===== src/rtl/id_ex_stage_reg_pkg.sv =====
// Shared encodings for the ID/EX stage: control-bundle layout, ALU-op and opcode constants,
// and the stage FSM states.
package id_ex_stage_reg_pkg;

   localparam int CTRL_W = 9;

   localparam logic [1:0] ALUOP_ADD    = 2'b00;  // loads/stores: address add
   localparam logic [1:0] ALUOP_BRANCH = 2'b01;  // compare for branches
   localparam logic [1:0] ALUOP_RTYPE  = 2'b10;  // funct3/funct7 decides
   localparam logic [1:0] ALUOP_ITYPE  = 2'b11;  // funct3 decides, imm operand

   localparam logic [6:0] OPCODE_LUI    = 7'b0110111;
   localparam logic [6:0] OPCODE_AUIPC  = 7'b0010111;
   localparam logic [6:0] OPCODE_JAL    = 7'b1101111;
   localparam logic [6:0] OPCODE_JALR   = 7'b1100111;
   localparam logic [6:0] OPCODE_BRANCH = 7'b1100011;
   localparam logic [6:0] OPCODE_LOAD   = 7'b0000011;
   localparam logic [6:0] OPCODE_STORE  = 7'b0100011;
   localparam logic [6:0] OPCODE_OP_IMM = 7'b0010011;
   localparam logic [6:0] OPCODE_OP     = 7'b0110011;
   localparam logic [6:0] OPCODE_SYSTEM = 7'b1110011;

   typedef struct packed {
      logic       branch;
      logic       mem_read;
      logic       mem_to_reg;
      logic [1:0] alu_op;
      logic       mem_write;
      logic       alu_src;
      logic       reg_write;
      logic       pc_write;
   } ctrl_t;

   localparam ctrl_t CTRL_NOP = ctrl_t'({CTRL_W{1'b0}});

   typedef enum logic {
      ST_RUN  = 1'b0,
      ST_HALT = 1'b1
   } state_t;

endpackage


===== src/rtl/hazard_detect.sv =====
// Load-use hazard detector: the load in EX writes a register that the instruction in ID reads.
module hazard_detect #(
   parameter int REG_AW = 5
) (
   input  logic              i_ex_valid,
   input  logic              i_ex_mem_read,
   input  logic [REG_AW-1:0] i_ex_rd,
   input  logic              i_id_valid,
   input  logic [REG_AW-1:0] i_id_rs1,
   input  logic [REG_AW-1:0] i_id_rs2,
   output logic              o_hz
);

   logic w_rd_nonzero;
   logic w_src_match;

   // x0 is hard-wired zero, so a load targeting it never creates a dependency
   assign w_rd_nonzero = (i_ex_rd != '0);
   assign w_src_match  = (i_ex_rd == i_id_rs1) | (i_ex_rd == i_id_rs2);
   assign o_hz         = i_ex_valid & i_ex_mem_read & w_rd_nonzero & i_id_valid & w_src_match;

endmodule


===== src/rtl/id_ex_stage_reg.sv =====
// ID/EX pipeline register with load-use stall, flush bubbles and a sticky EBREAK halt.
module id_ex_stage_reg
   import id_ex_stage_reg_pkg::*;
#(
   parameter int XLEN   = 32,
   parameter int REG_AW = 5
) (
   input  logic              clk,
   input  logic              rst,
   input  logic              id_valid,
   input  logic              id_branch,
   input  logic              id_mem_read,
   input  logic              id_mem_to_reg,
   input  logic [1:0]        id_alu_op,
   input  logic              id_mem_write,
   input  logic              id_alu_src,
   input  logic              id_reg_write,
   input  logic              id_pc_write,
   input  logic [XLEN-1:0]   id_pc,
   input  logic [XLEN-1:0]   id_rs1_data,
   input  logic [XLEN-1:0]   id_rs2_data,
   input  logic [XLEN-1:0]   id_imm,
   input  logic [REG_AW-1:0] id_rs1,
   input  logic [REG_AW-1:0] id_rs2,
   input  logic [REG_AW-1:0] id_rd,
   input  logic [2:0]        id_funct3,
   input  logic              id_inst30,
   input  logic              flush,
   output logic              ex_valid,
   output logic              ex_branch,
   output logic              ex_mem_read,
   output logic              ex_mem_to_reg,
   output logic [1:0]        ex_alu_op,
   output logic              ex_mem_write,
   output logic              ex_alu_src,
   output logic              ex_reg_write,
   output logic              ex_pc_write,
   output logic [XLEN-1:0]   ex_pc,
   output logic [XLEN-1:0]   ex_rs1_data,
   output logic [XLEN-1:0]   ex_rs2_data,
   output logic [XLEN-1:0]   ex_imm,
   output logic [REG_AW-1:0] ex_rs1,
   output logic [REG_AW-1:0] ex_rs2,
   output logic [REG_AW-1:0] ex_rd,
   output logic [2:0]        ex_funct3,
   output logic              ex_inst30,
   output logic              stall,
   output logic              halted
);

   state_t            r_state;
   logic              r_halted;
   logic              r_ex_valid;
   ctrl_t             r_ex_ctrl;
   logic [XLEN-1:0]   r_ex_pc;
   logic [XLEN-1:0]   r_ex_rs1_data;
   logic [XLEN-1:0]   r_ex_rs2_data;
   logic [XLEN-1:0]   r_ex_imm;
   logic [REG_AW-1:0] r_ex_rs1;
   logic [REG_AW-1:0] r_ex_rs2;
   logic [REG_AW-1:0] r_ex_rd;
   logic [2:0]        r_ex_funct3;
   logic              r_ex_inst30;

   ctrl_t             w_id_ctrl;
   logic              w_hz;
   logic              w_stall;

   assign w_id_ctrl = '{branch:     id_branch,
                        mem_read:   id_mem_read,
                        mem_to_reg: id_mem_to_reg,
                        alu_op:     id_alu_op,
                        mem_write:  id_mem_write,
                        alu_src:    id_alu_src,
                        reg_write:  id_reg_write,
                        pc_write:   id_pc_write};

   hazard_detect #(.REG_AW(REG_AW)) u_hazard_detect (
      .i_ex_valid    (r_ex_valid),
      .i_ex_mem_read (r_ex_ctrl.mem_read),
      .i_ex_rd       (r_ex_rd),
      .i_id_valid    (id_valid),
      .i_id_rs1      (id_rs1),
      .i_id_rs2      (id_rs2),
      .o_hz          (w_hz)
   );

   // A taken branch squashes the dependent instruction, so holding IF/ID would be wrong
   assign w_stall = w_hz & ~flush & ~r_halted;

   // NOTE: all state below uses non-blocking assignments so every register samples pre-edge values.
   always_ff @(posedge clk) begin
      if (rst) begin
         r_state       <= ST_RUN;
         r_halted      <= 1'b0;
         r_ex_valid    <= 1'b0;
         r_ex_ctrl     <= CTRL_NOP;
         r_ex_pc       <= '0;
         r_ex_rs1_data <= '0;
         r_ex_rs2_data <= '0;
         r_ex_imm      <= '0;
         r_ex_rs1      <= '0;
         r_ex_rs2      <= '0;
         r_ex_rd       <= '0;
         r_ex_funct3   <= '0;
         r_ex_inst30   <= 1'b0;
      end else begin
         // Default is a bubble; only a clean capture in RUN overrides it
         r_ex_valid <= 1'b0;
         r_ex_ctrl  <= CTRL_NOP;
         if (r_state == ST_RUN) begin
            r_ex_pc       <= id_pc;
            r_ex_rs1_data <= id_rs1_data;
            r_ex_rs2_data <= id_rs2_data;
            r_ex_imm      <= id_imm;
            r_ex_rs1      <= id_rs1;
            r_ex_rs2      <= id_rs2;
            r_ex_rd       <= id_rd;
            r_ex_funct3   <= id_funct3;
            r_ex_inst30   <= id_inst30;
            if (flush || w_stall) begin
               r_ex_valid <= 1'b0;
            end else if (id_valid && !id_pc_write) begin
               r_ex_valid <= 1'b1;
               r_state    <= ST_HALT;
               r_halted   <= 1'b1;
            end else if (id_valid) begin
               r_ex_valid <= 1'b1;
               r_ex_ctrl  <= w_id_ctrl;
            end
         end
      end
   end

   assign ex_valid      = r_ex_valid;
   assign ex_branch     = r_ex_ctrl.branch;
   assign ex_mem_read   = r_ex_ctrl.mem_read;
   assign ex_mem_to_reg = r_ex_ctrl.mem_to_reg;
   assign ex_alu_op     = r_ex_ctrl.alu_op;
   assign ex_mem_write  = r_ex_ctrl.mem_write;
   assign ex_alu_src    = r_ex_ctrl.alu_src;
   assign ex_reg_write  = r_ex_ctrl.reg_write;
   assign ex_pc_write   = r_ex_ctrl.pc_write;
   assign ex_pc         = r_ex_pc;
   assign ex_rs1_data   = r_ex_rs1_data;
   assign ex_rs2_data   = r_ex_rs2_data;
   assign ex_imm        = r_ex_imm;
   assign ex_rs1        = r_ex_rs1;
   assign ex_rs2        = r_ex_rs2;
   assign ex_rd         = r_ex_rd;
   assign ex_funct3     = r_ex_funct3;
   assign ex_inst30     = r_ex_inst30;
   assign stall         = w_stall;
   assign halted        = r_halted;

endmodule


===== config.mk =====
export PLATFORM = asap7
export DESIGN_NAME = id_ex_stage_reg
export DESIGN_NICKNAME = d
export VERILOG_FILES = /design/src/rtl/id_ex_stage_reg_pkg.sv /design/src/rtl/hazard_detect.sv /design/src/rtl/id_ex_stage_reg.sv
export SDC_FILE = /design/constraint.sdc
export NUM_CORES = 1
export LEC_CHECK = 0
export BUFFER_PORTS_ARGS = -buffer_cell BUFx2_ASAP7_75t_R
export CAP_MARGIN = 20
export CORE_ASPECT_RATIO = 0.75
export CORE_MARGIN = 2
export CORE_UTILIZATION = 45
export CORNER = TC
export DETAILED_ROUTE_END_ITERATION = 12
export PLACE_DENSITY = 0.75
export SLEW_MARGIN = 20
export SYNTH_ARGS = -nofsm -noshare
export SYNTH_HDL_FRONTEND = slang
export SYNTH_SLANG_ARGS = --single-unit

===== constraint.sdc =====
# times in ps, capacitances in fF
create_clock -name clk -period 305 [get_ports clk]
set_clock_uncertainty 15 [all_clocks]
set_input_delay 61 -clock clk [delete_from_list [all_inputs] [get_ports clk]]
set_output_delay 61 -clock clk [all_outputs]
set_load 0.5 [all_outputs]

## Yosys cells after proc, flatten, opt, wreduce, memory -nomap -nowiden

Cells that the tools add are included.

- Add/subtract/negate cells: 0
- Multipliers: 0
- Div/mod/pow operators: 0
- Order comparisons: 0
- Eq/ne operators: 2
- Shift operators: 0
- Mux-type cells: 5
- Bitwise gates (word level): 12
- Reductions and logical operators: 7

Operator list:

| operator | count |
|---|---|
| $eq 5x5->1 | 2 |
| $and 1x1->1 | 6 |
| $mux 1 | 5 |
| $not 1->1 | 5 |
| $reduce_bool 5->1 | 1 |
| $reduce_or 5->1 | 1 |
| $reduce_and 3->1 | 1 |
| $reduce_or 3->1 | 1 |
| $logic_and 1x1->1 | 1 |
| $logic_not 1->1 | 1 |
| $logic_or 1x1->1 | 1 |
| $or 1x1->1 | 1 |

- Register bits after elaboration: 159
- Latch bits: 0
- Bits in writable memories: 0
- Bits in read-only memories: 0
- Bits of input ports: 160
- Logic and storage cells: 46
- Memories kept: 0

## Depth between registers and ports, before layout

Gate-level depths: netlist of run 1.

- Depth after elaboration: 9
- Mapped depth: 5
- Depth with buffers taken out: 4

## Cells and area by module

From an unflattened synthesis of run 1, not the netlist that was laid out.

- Cells, all modules: 695
- Area, all modules: 92.116 um^2

By module, submodules not included:

| module | times used | cells an instance | area each (um^2) |
|---|---|---|---|
| id_ex_stage_reg | 1 | 680 | 89.682 |
| hazard_detect | 1 | 15 | 2.435 |

## Least setup slack after synthesis of run 1

Ideal clock, no wire load.

- Path kind: reg-to-output
- From: register r_ex_rd[0] (netlist: ex_rd[0])
- To: output port stall
- Data arrival time: 208.7 ps
- Setup slack: 20.3 ps
- Cell stages (with the launch flop): 6
- Path buffers: 1
- Cell sequence: DFFHQNx1 -> XNOR2x2 -> OR5x1 -> AO211x2 -> BUFx6f -> INVx1

- Cells in the longest elaborated chain, start to end: 6

RTL lines:

| element | line | RTL |
|---|---|---|
| start: declaration | id_ex_stage_reg.sv:61 | `logic [REG_AW-1:0] r_ex_rd;` |
| start signal: assignment | id_ex_stage_reg.sv:118 | `r_ex_rd <= id_rd;` |
| $reduce_bool 5->1 | hazard_detect.sv:18 | `assign w_rd_nonzero = (i_ex_rd != '0);` |
| $and 1x1->1 (2 in series) | hazard_detect.sv:20 | `assign o_hz = i_ex_valid & i_ex_mem_read & w_rd_nonzero & i_id_valid & w_src_match;` |
| $and 1x1->1 * | hazard_detect.sv:20 |  |
| $and 1x1->1 * (2 in series) | id_ex_stage_reg.sv:89 | `assign w_stall = w_hz & ~flush & ~r_halted;` |
| end: declaration | id_ex_stage_reg.sv:47 | `output logic stall,` |

Mark *: on every way between the ends. The rest lies on a longest branch, timed or not.

## Worst setup path after layout of run 1

- From: register r_ex_rd[1] (netlist: ex_rd[1])
- To: output port stall

Same word-level chain as after synthesis.

==> flow_summary.yaml, run 1 <==
clock_tree:
  htree_levels: 4
  clk_path_buf_depth: 2
  clk_latency_ps: 83
  cts_tree: "built"
  cts-root-buf: "BUFx4"
  clock-sinks: 159
  clk_pin_slew_ps: 18
  numCtsBuffers: 17
finish:
  final_core_util_pct: 62.0
  fin_area_sq_um: 130
  finalNonFillerCells: 1281
  antenna_cells: 0
  drive_above_1_share_pct: 47.5
  area_growth_pct: 33.2
  finalNetCount: 1336
die:
  dieWidth_um: 21.0
  dieArea_sq_um: 353
  num_io_pins: 319
  row_count: 46
  initial_core_util_pct: 46.5
  core_region_area_sq_um: 211
  die_height_um: 16.8
sta:
  drv_slew: 0
  slew_headroom_pct: 62.3
  timing.setup.tns_ps: -69.3
  fin_crit_sh_pct: 123
  grt_setup_unrepaired: "yes"
  tightest_slew_ps: 121
  timing.final.ws_setup_ps: -69.3
  min_period_ps: 374
  fmax_mhz: 2670
  hold_viol_final: 0
  finalSetupViolations: 1
run:
  max_cap_violations: 0
global_routing:
  track_usage_pct: 8.57
  grt_pass1_wl_um: 3800
  grt_overflow: 0
  grt_start_max_net_pins: 80
  grt_pass1_vias: 7062
setup_path:
  cp_cell_sequence: "XNOR2x2 -> OR5x1 -> AO211x2 -> INVx1 -> BUFx3"
  slowest_delay_ps: 66
  path_max_fanout: 3
  cp_slowest_cell: "DFFHQNx1"
  cp.required_ps: 229
  path_class: "flip-flop to primary output"
  reg2regPathDepth: 7
  endpoint_kind: "primary output"
  start_kind: "flip-flop"
  cp.arrival_ps: 298
synthesis:
  ys_ff_latch: 159
  synth_most_common_cell: "INVx1"
  syn_area_sq_um: 97.9
  synth_common_cells: "INVx1, DFFHQNx1, NAND2x1, OA211x2, BUFx2"
  yosysUniqueCellTypes: 19
  synthArstFlopShare_pct: 0
  yosysTopAreaCell: "DFFHQNx1"
  ys_seq_area_share_pct: 47.3
  synth_top_cell_area_share_pct: 47.3
  synth.area.top_cells: "DFFHQNx1, OA211x2, INVx1"
  synth_warnings: 1
  postSynthCellCount: 847
  ys.flop_type: "DFFHQNx1"
  syn_nets: 1007
  avgSynthCellArea_sq_um: 0.116
power_and_ir_drop:
  p_leak_nw: 110
  powerDensity_mw_per_mm2: 12500
  finalPower_w: 0.00163
  vdd_ir_drop_max_v: 0.00451
placement:
  io_buffers: 318
  place_inst: 1219
  globalplace.congestion: 0.571
  placed_cell_area_sq_um: 122
  place_hpwl_um: 2010
detailed_routing:
  totalWireLength_um: 2580
  drc_errors: 0
  wl_m2_um: 910
  drt_iter0_drc: 204
  wl_m3_um: 949
  dr.pass1.iters: 4
  wl_m4_um: 509
  viasPerCell: 5.95
  wl_per_cell_um: 2.01
  vias: 7626
  antenna_left: 0
run_status:
  violations: "negative setup slack"
  status: "finished with violations"
worst_hold_path:
  min_path_cells: 4
  hold_class: "primary input to flip-flop"
[worst max-delay path, delay by kind of cell (launching register included)]
kind	cells	cell delay, ps
and+or+nand+nor	1	52
DFF	1	66
xor gates and xnor gates	1	41
buffers and inverters	2	25
AOI/OAI and AO/OA	1	29
[worst paths after layout]
path	from	to	slack (ps)
max reg2reg	ex_rd[1]$_SDFFE_PP0N_	ex_alu_op[1]$_SDFF_PP0_	8
min reg2reg	halted$_SDFFE_PP0P_	halted$_SDFFE_PP0P_	52
min	id_rs2_data[19]	ex_rs2_data[19]$_SDFFE_PP0N_	10
max	ex_rd[1]$_SDFFE_PP0N_	stall	-69
[repair_timing]
item	in CTS	in global routing
setup buffers	3	1
hold buffers	26	0
pin swaps	1	1
gates resized for setup	1	1
hold endpoints to repair	11	0
endpoints found under the setup margin	1	1
[report_power, final]
| group | switching (W) | internal (W) |
|---|---|---|
| clock | 0.000263 | 0.000338 |
| combinational | 0.000150 | 0.000174 |
| sequential | 0.0000205 | 0.000687 |
| total | 0.000433 | 0.00120 |
[layer usage]
layer | vias to the layer above | GRT usage [%]
M7 | - | 0
M6 | 0 | 0
M5 | 2 | 4.20
M4 | 192 | 8.11
M3 | 574 | 13.4
M2 | 3675 | 17.3
M1 | 3183 | -
[cells by family (layout without fill, tap and decap cells)]
logic type	after synthesis	in the layout	share of synthesized area, %
flops	159	159	47.3
compound gates	150	150	18.0
xor+xnor	10	10	1.64
buf+inv	362	704	17.8
simple gates	166	166	15.3
[stage by stage]
step           hold WS, ps  setup slack (ps)
6_report              9.64             -69.3
5_1_grt               3.98             -80.4
4_1_cts               6.81             -71.3
3_5_place_dp          51.1              6.36
3_3_place_gp          51.1              8.96
2_1_floorplan         48.8              20.3
[layout make-up]
class	count	area [sq um]
fillers	1095	80.1
flip-flops and latches	159	46.4
multi-input cells	326	34.2
repair buffers	362	27.1
inverters	310	13.6
clock buffers	22	4.64
well taps	92	2.68
clock inverters	10	1.90
[placed cells by master (no fill, tap or decap)]
master        instances
AND2x4                1
AND3x1                1
AND3x2                1
AND4x1                3
AND4x2                7
AND5x1                1
AO211x2               1
AO32x1                1
BUFx10               18
BUFx2               344
BUFx24                2
BUFx3                12
BUFx4                 1
BUFx4f                1
BUFx6f                6
CKINVDCx5p33          1
CKINVDCx6p67          3
DFFHQNx1            158
DFFHQNx3              1
INVx1               308
INVx2                 2
INVx3                 3
INVx5                 3
NAND2x1             147
NOR2x1                1
OA211x2             147
OA21x2                1
OR3x1                 1
OR5x1                 3
XNOR2x2              10
(Power assumes the default switching activity.)
==> run 2, diff against run 1 <==
--- a/config.mk
+++ b/config.mk
@@ -12,8 +12,10 @@
 export CORE_UTILIZATION = 45
 export CORNER = TC
 export DETAILED_ROUTE_END_ITERATION = 12
-export PLACE_DENSITY = 0.75
+export PLACE_DENSITY = 0.76
 export SLEW_MARGIN = 20
 export SYNTH_ARGS = -nofsm -noshare
 export SYNTH_HDL_FRONTEND = slang
+export SYNTH_HIERARCHICAL = 1
+export SYNTH_MINIMUM_KEEP_SIZE = 0
 export SYNTH_SLANG_ARGS = --single-unit
==> flow_summary.yaml, run 2 <==
synthesis:
  syn_area_sq_um: 92.1
  synth_comb_area_leader: "compound AO/OA/AOI/OAI gates"
  postSynthCellCount: 695
  syn_nets: 855
  yosysUniqueCellTypes: 22
  synth_top_cell_area_share_pct: 50.3
  synth_common_cells: "INVx1, DFFHQNx1, NAND2x1, OA211x2, BUFx2"
  synth_xor_area_share_pct: 1.85
  synth_warnings: 33
  ys_ff_latch: 159
  synthArstFlopShare_pct: 0
  yosysTopAreaCell: "DFFHQNx1"
  yosys.area_share.simple_pct: 15.8
  synth.area.top_cells: "DFFHQNx1, OA211x2, NAND2x1"
  ys.flop_type: "DFFHQNx1"
  synthAdderAreaFrac_pct: 0
  synth_most_common_cell: "INVx1"
  avgSynthCellArea_sq_um: 0.133
  ys_seq_area_share_pct: 50.3
  synth-compound-area-share_pct: 19.1
placement:
  place_hpwl_um: 1970
  place_inst: 1071
  globalplace.congestion: 0.561
  io_buffers: 318
finish:
  drive_above_1_share_pct: 59.1
  layout_common_cells: "BUFx2, DFFHQNx1, INVx1, NAND2x1, OA211x2"
  finalNonFillerCells: 1274
  finalNetCount: 1332
  final_common_cell: "BUFx2"
  fill_cells: 976
  area_growth_pct: 46.1
  antenna_cells: 0
sta:
  timing.final.ws_setup_ps: -75.1
  grt_setup_unrepaired: "yes"
  finalSetupViolations: 10
  min_period_ps: 380
  slew_headroom_pct: 70.5
  drv_slew: 0
  timing.hold.ws_ps: 7.96
  hold_viol_final: 0
  fmax_mhz: 2630
  fin_crit_sh_pct: 125
  tightest_slew_ps: 94.5
  timing.setup.tns_ps: -136
die:
  num_io_pins: 319
  initial_core_util_pct: 46.2
  dieArea_sq_um: 336
  die_height_um: 16.4
  row_count: 45
  dieWidth_um: 20.5
  core_region_area_sq_um: 199
detailed_routing:
  wl_m4_um: 437
  totalWireLength_um: 2660
  wl_m3_um: 1130
  wl_per_cell_um: 2.08
  viasPerCell: 6.21
  vias: 7908
  drc_errors: 0
  dr.pass1.iters: 4
  antenna_left: 0
  wl_m2_um: 859
  drt_iter0_drc: 204
run:
  max_cap_violations: 0
global_routing:
  grt_pass1_wl_um: 4020
  grt_start_max_net_pins: 67
  grt_pass1_vias: 7615
  grt_overflow: 0
  track_usage_pct: 9.31
setup_path:
  cp.arrival_ps: 304
  path_max_fanout: 4
  cp.required_ps: 229
  start_kind: "flip-flop"
  r2r_start: "ex_rd[0]$_SDFFE_PP0N_"
  endpoint_kind: "primary output"
  path_class: "flip-flop to primary output"
  cp_cell_sequence: "INVx2 -> XNOR2x1 -> AND5x1 -> OA21x2 -> AND3x1 -> BUFx3"
  critPathTopFamily: "simple AND/OR/NAND/NOR gates"
  slowest_delay_ps: 60
  cp_slowest_cell: "DFFHQNx1"
  startpoint: "ex_rd[0]$_SDFFE_PP0N_"
  crit_buf_inv: 2
clock_tree:
  clock-sinks: 159
  clk_path_buf_depth: 2
  cts-root-buf: "BUFx4"
  clk_pin_slew_ps: 18
  cts_tree: "built"
  htree_levels: 4
  numCtsBuffers: 17
  clk_latency_ps: 84
power_and_ir_drop:
  p_leak_nw: 122
  vdd_ir_drop_max_v: 0.00662
  powerDensity_mw_per_mm2: 11800
run_status:
  status: "finished with violations"
  violations: "negative setup slack"
worst_hold_path:
  hold_class: "primary input to flip-flop"
  worstHoldStart: "id_rs1_data[21]"
[run 2: final timing paths]
| path | to | slack [ps] | depth (start not counted) |
|---|---|---|---|
| hold / removal | ex_rs1_data[21]$_SDFFE_PP0N_ | 8 | 3 |
| setup reg to reg | ex_branch$_SDFF_PP0_ | -9 | 8 |
| hold reg to reg | ex_rs2_data[23]$_SDFFE_PP0N_ | 67 | 2 |
| setup / recovery | stall | -75 | 6 |
[run 2: logic make-up (layout without fill, tap and decap cells)]
kind of cell              after synthesis  after routing
AOI/OAI and AO/OA                     151            151
xor gates and xnor gates               10             10
buffers and inverters                 212            700
DFF                                   159            159
and+or+nand+nor                       163            164
[run 2: layout make-up]
cell class	instances	area [sq um]	area share, %
clock buffers	23	5.26	3.91
clock inverters	8	0.744	0.553
inverters	162	7.28	5.41
multi-input cells	325	34.3	25.5
flip-flops and latches	159	46.4	34.5
well taps	90	2.62	1.95
repair buffers	507	38.0	28.3
[run 2: what timing repair did]
item	4_1_cts	5_1_grt
pin swaps	5	6
cloned	0	1
endpoints found under the hold margin	157	0
hold buffers	165	0
gates resized for setup	6	4
setup buffers	3	3
endpoints found under the setup margin	10	10
[run 2: tightest hold or removal path: stages]
cell     delay, ps
BUFx2           15
BUFx2           17
OA211x2         29
[run 2: power by group]
group	switching, W	leakage, nW	internal (W)
logic	0.000104	76.7	0.000160
registers	0.0000315	36.2	0.000663
clock network	0.000251	8.93	0.000380
[run 2: per-stage QoR]
step           power [W]  cell area, sq um  setup WS, ps  util, %
3_5_place_dp    0.000938               116         -10.6     57.9
6_report         0.00159               135         -75.1     67.5
3_3_place_gp    0.000935               116         -5.68     57.9
5_1_grt          0.00163               135         -83.1     67.5
4_1_cts          0.00160               134         -72.7     67.1
2_1_floorplan   0.000840              92.1          8.65        -
[run 2: per-layer routing]
metal / track usage [%] / up-vias / part of all wire, %
M2: 17.9 / 3935 / 32
M1: - / 3153 / -
M3: 17.0 / 624 / 42
M6: 0 / 0 / 0
M7: 0 / - / 0
M5: 4.48 / 0 / 8.7
M4: 6.65 / 196 / 16
==> run 3, diff against run 2 <==
--- a/config.mk
+++ b/config.mk
@@ -7,12 +7,14 @@
 export LEC_CHECK = 0
 export BUFFER_PORTS_ARGS = -buffer_cell BUFx2_ASAP7_75t_R
 export CAP_MARGIN = 20
+export CELL_PAD_IN_SITES_DETAIL_PLACEMENT = 0
+export CELL_PAD_IN_SITES_GLOBAL_PLACEMENT = 1
 export CORE_ASPECT_RATIO = 0.75
 export CORE_MARGIN = 2
-export CORE_UTILIZATION = 45
+export CORE_UTILIZATION = 37
 export CORNER = TC
 export DETAILED_ROUTE_END_ITERATION = 12
-export PLACE_DENSITY = 0.76
+export PLACE_DENSITY_LB_ADDON = 0.1
 export SLEW_MARGIN = 20
 export SYNTH_ARGS = -nofsm -noshare
 export SYNTH_HDL_FRONTEND = slang
==> flow_summary.yaml, run 3 (synthesis gave the netlist of run 2 again) <==
sta:
  finalSetupViolations: 10
  tightest_slew_ps: 126
  grt_setup_unrepaired: "yes"
  hold_viol_final: 0
  min_period_ps: 374
  slew_headroom_pct: 60.6
  timing.hold.ws_ps: 5.16
  timing.final.ws_setup_ps: -68.5
  drv_slew: 0
  fmax_mhz: 2680
  fin_crit_sh_pct: 122
finish:
  fin_area_sq_um: 134
  fill_cells: 1360
  final_common_cell: "BUFx2"
  antenna_cells: 0
  drive_above_1_share_pct: 59.2
  area_growth_pct: 45.8
  finalNetCount: 1334
  layout_common_cells: "BUFx2, DFFHQNx1, INVx1, NAND2x1, OA211x2"
  final_core_util_pct: 54.8
  finalNonFillerCells: 1287
detailed_routing:
  dr.pass1.iters: 3
  wl_m4_um: 381
  wl_m2_um: 966
  wl_m3_um: 1120
  drt_iter0_drc: 235
  antenna_left: 0
  viasPerCell: 6.03
  totalWireLength_um: 2700
  drc_errors: 0
  wl_per_cell_um: 2.10
  vias: 7757
setup_path:
  regToRegSetupSlack_ps: -4
  cp.arrival_ps: 298
  path_max_fanout: 4
  path_class: "flip-flop to primary output"
  cp-endpoint: "stall"
  endpoint_kind: "primary output"
  reg2regPathDepth: 8
  startpoint: "ex_rd[0]$_SDFFE_PP0N_"
  start_kind: "flip-flop"
  r2r-end: "ex_mem_write$_SDFF_PP0_"
  cp.required_ps: 229
  r2r_start: "ex_rd[1]$_SDFFE_PP0N_"
clock_tree:
  numCtsBuffers: 17
  cts_tree: "built"
  htree_levels: 4
  clk_pin_slew_ps: 17
  clk_latency_ps: 85
  clk_path_buf_depth: 2
  clock-sinks: 159
  cts-root-buf: "BUFx4"
global_routing:
  track_usage_pct: 8.17
  busiest_layer: "M2"
  use_m3_pct: 14.5
  grt_overflow: 0
  m2_usage_pct: 16.3
  grt_pass1_wl_um: 3970
  m4_usage_pct: 5.96
  grt_pass1_vias: 7199
  grt_start_max_net_pins: 93
die:
  die_height_um: 17.7
  dieArea_sq_um: 392
  row_count: 50
  core_region_area_sq_um: 245
  initial_core_util_pct: 37.6
  num_io_pins: 319
  dieWidth_um: 22.2
worst_hold_path:
  hold_class: "primary input to flip-flop"
placement:
  io_buffers: 318
  globalplace.congestion: 0.559
  place_ws_ps: -9.32
  place_hpwl_um: 2070
  placed_cell_area_sq_um: 116
  place_inst: 1082
run_status:
  status: "finished with violations"
  violations: "negative setup slack"
run:
  max_cap_violations: 0
power_and_ir_drop:
  vdd_ir_drop_max_v: 0.00373
  p_leak_nw: 120
  powerDensity_mw_per_mm2: 11400
## run 3: cell types whose count changed in the layout (fill, tap and decap cells not counted), moves of 2 or more
cell	change
BUFx24	-3
BUFx3	+3
BUFx4f	+2
INVx5	+2
INVx6	-2
## run 3: power breakdown
| group | switching, W | internal, W |
|---|---|---|
| Sequential | 0.0000309 | 0.000663 |
| Clock | 0.000252 | 0.000319 |
| Combinational | 0.000103 | 0.000161 |
| Total | 0.000386 | 0.00114 |
## run 3: per-layer routing
layer	part of all wire (%)	up-vias
M7	0	-
M3	41	499
M4	14	208
M6	0	0
M2	36	3892
M5	8.6	0
M1	-	3158
## run 3: cell type report
type / instances / area, sq um / share of cell area (%)
clock buffers: 23 / 4.52 / 3.37
inverters: 162 / 7.28 / 5.42
flip-flops and latches: 159 / 46.4 / 34.5
well taps: 100 / 2.92 / 2.17
clock inverters: 9 / 1.04 / 0.771
repair buffers: 509 / 38.1 / 28.4
multi-input cells: 325 / 34.1 / 25.4
## run 3: timing repair
item,CTS,global route
cloned,0,1
gates resized for setup,7,2
pin swaps,4,9
hold buffers,166,0
endpoints found under the setup margin,10,3
hold endpoints to repair,159,0
setup buffers,3,3
## run 3: how the worst min path moves through the flow
stage	from	to	slack, ps	cells after the start
2_1_floorplan	id_alu_op[0]	ex_alu_op[0]$_SDFF_PP0_	49	1
6_report	flush	ex_valid$_SDFF_PP0_	5	3
3_3_place_gp	halted$_SDFFE_PP0P_	halted$_SDFFE_PP0P_	63	2
3_5_place_dp	halted$_SDFFE_PP0P_	halted$_SDFFE_PP0P_	63	2
5_1_grt	flush	ex_valid$_SDFF_PP0_	1	3
4_1_cts	id_pc_write	ex_alu_op[0]$_SDFF_PP0_	1	3
## run 3: through the flow
stage               total power, W  setup TNS [ps]
floorplan                 0.000840               0
global placement          0.000939           -52.9
detailed placement        0.000939           -71.0
CTS                        0.00154           -74.0
global route               0.00157            -172
finish                     0.00153           -82.7
## run 3: worst max-delay path, stage by stage (launching register included)
cell and delay [ps]:
DFFHQNx1 57, INVx2 20, XNOR2x1 24, AND5x1 42, OA21x2 26, AND3x1 25, BUFx3 17
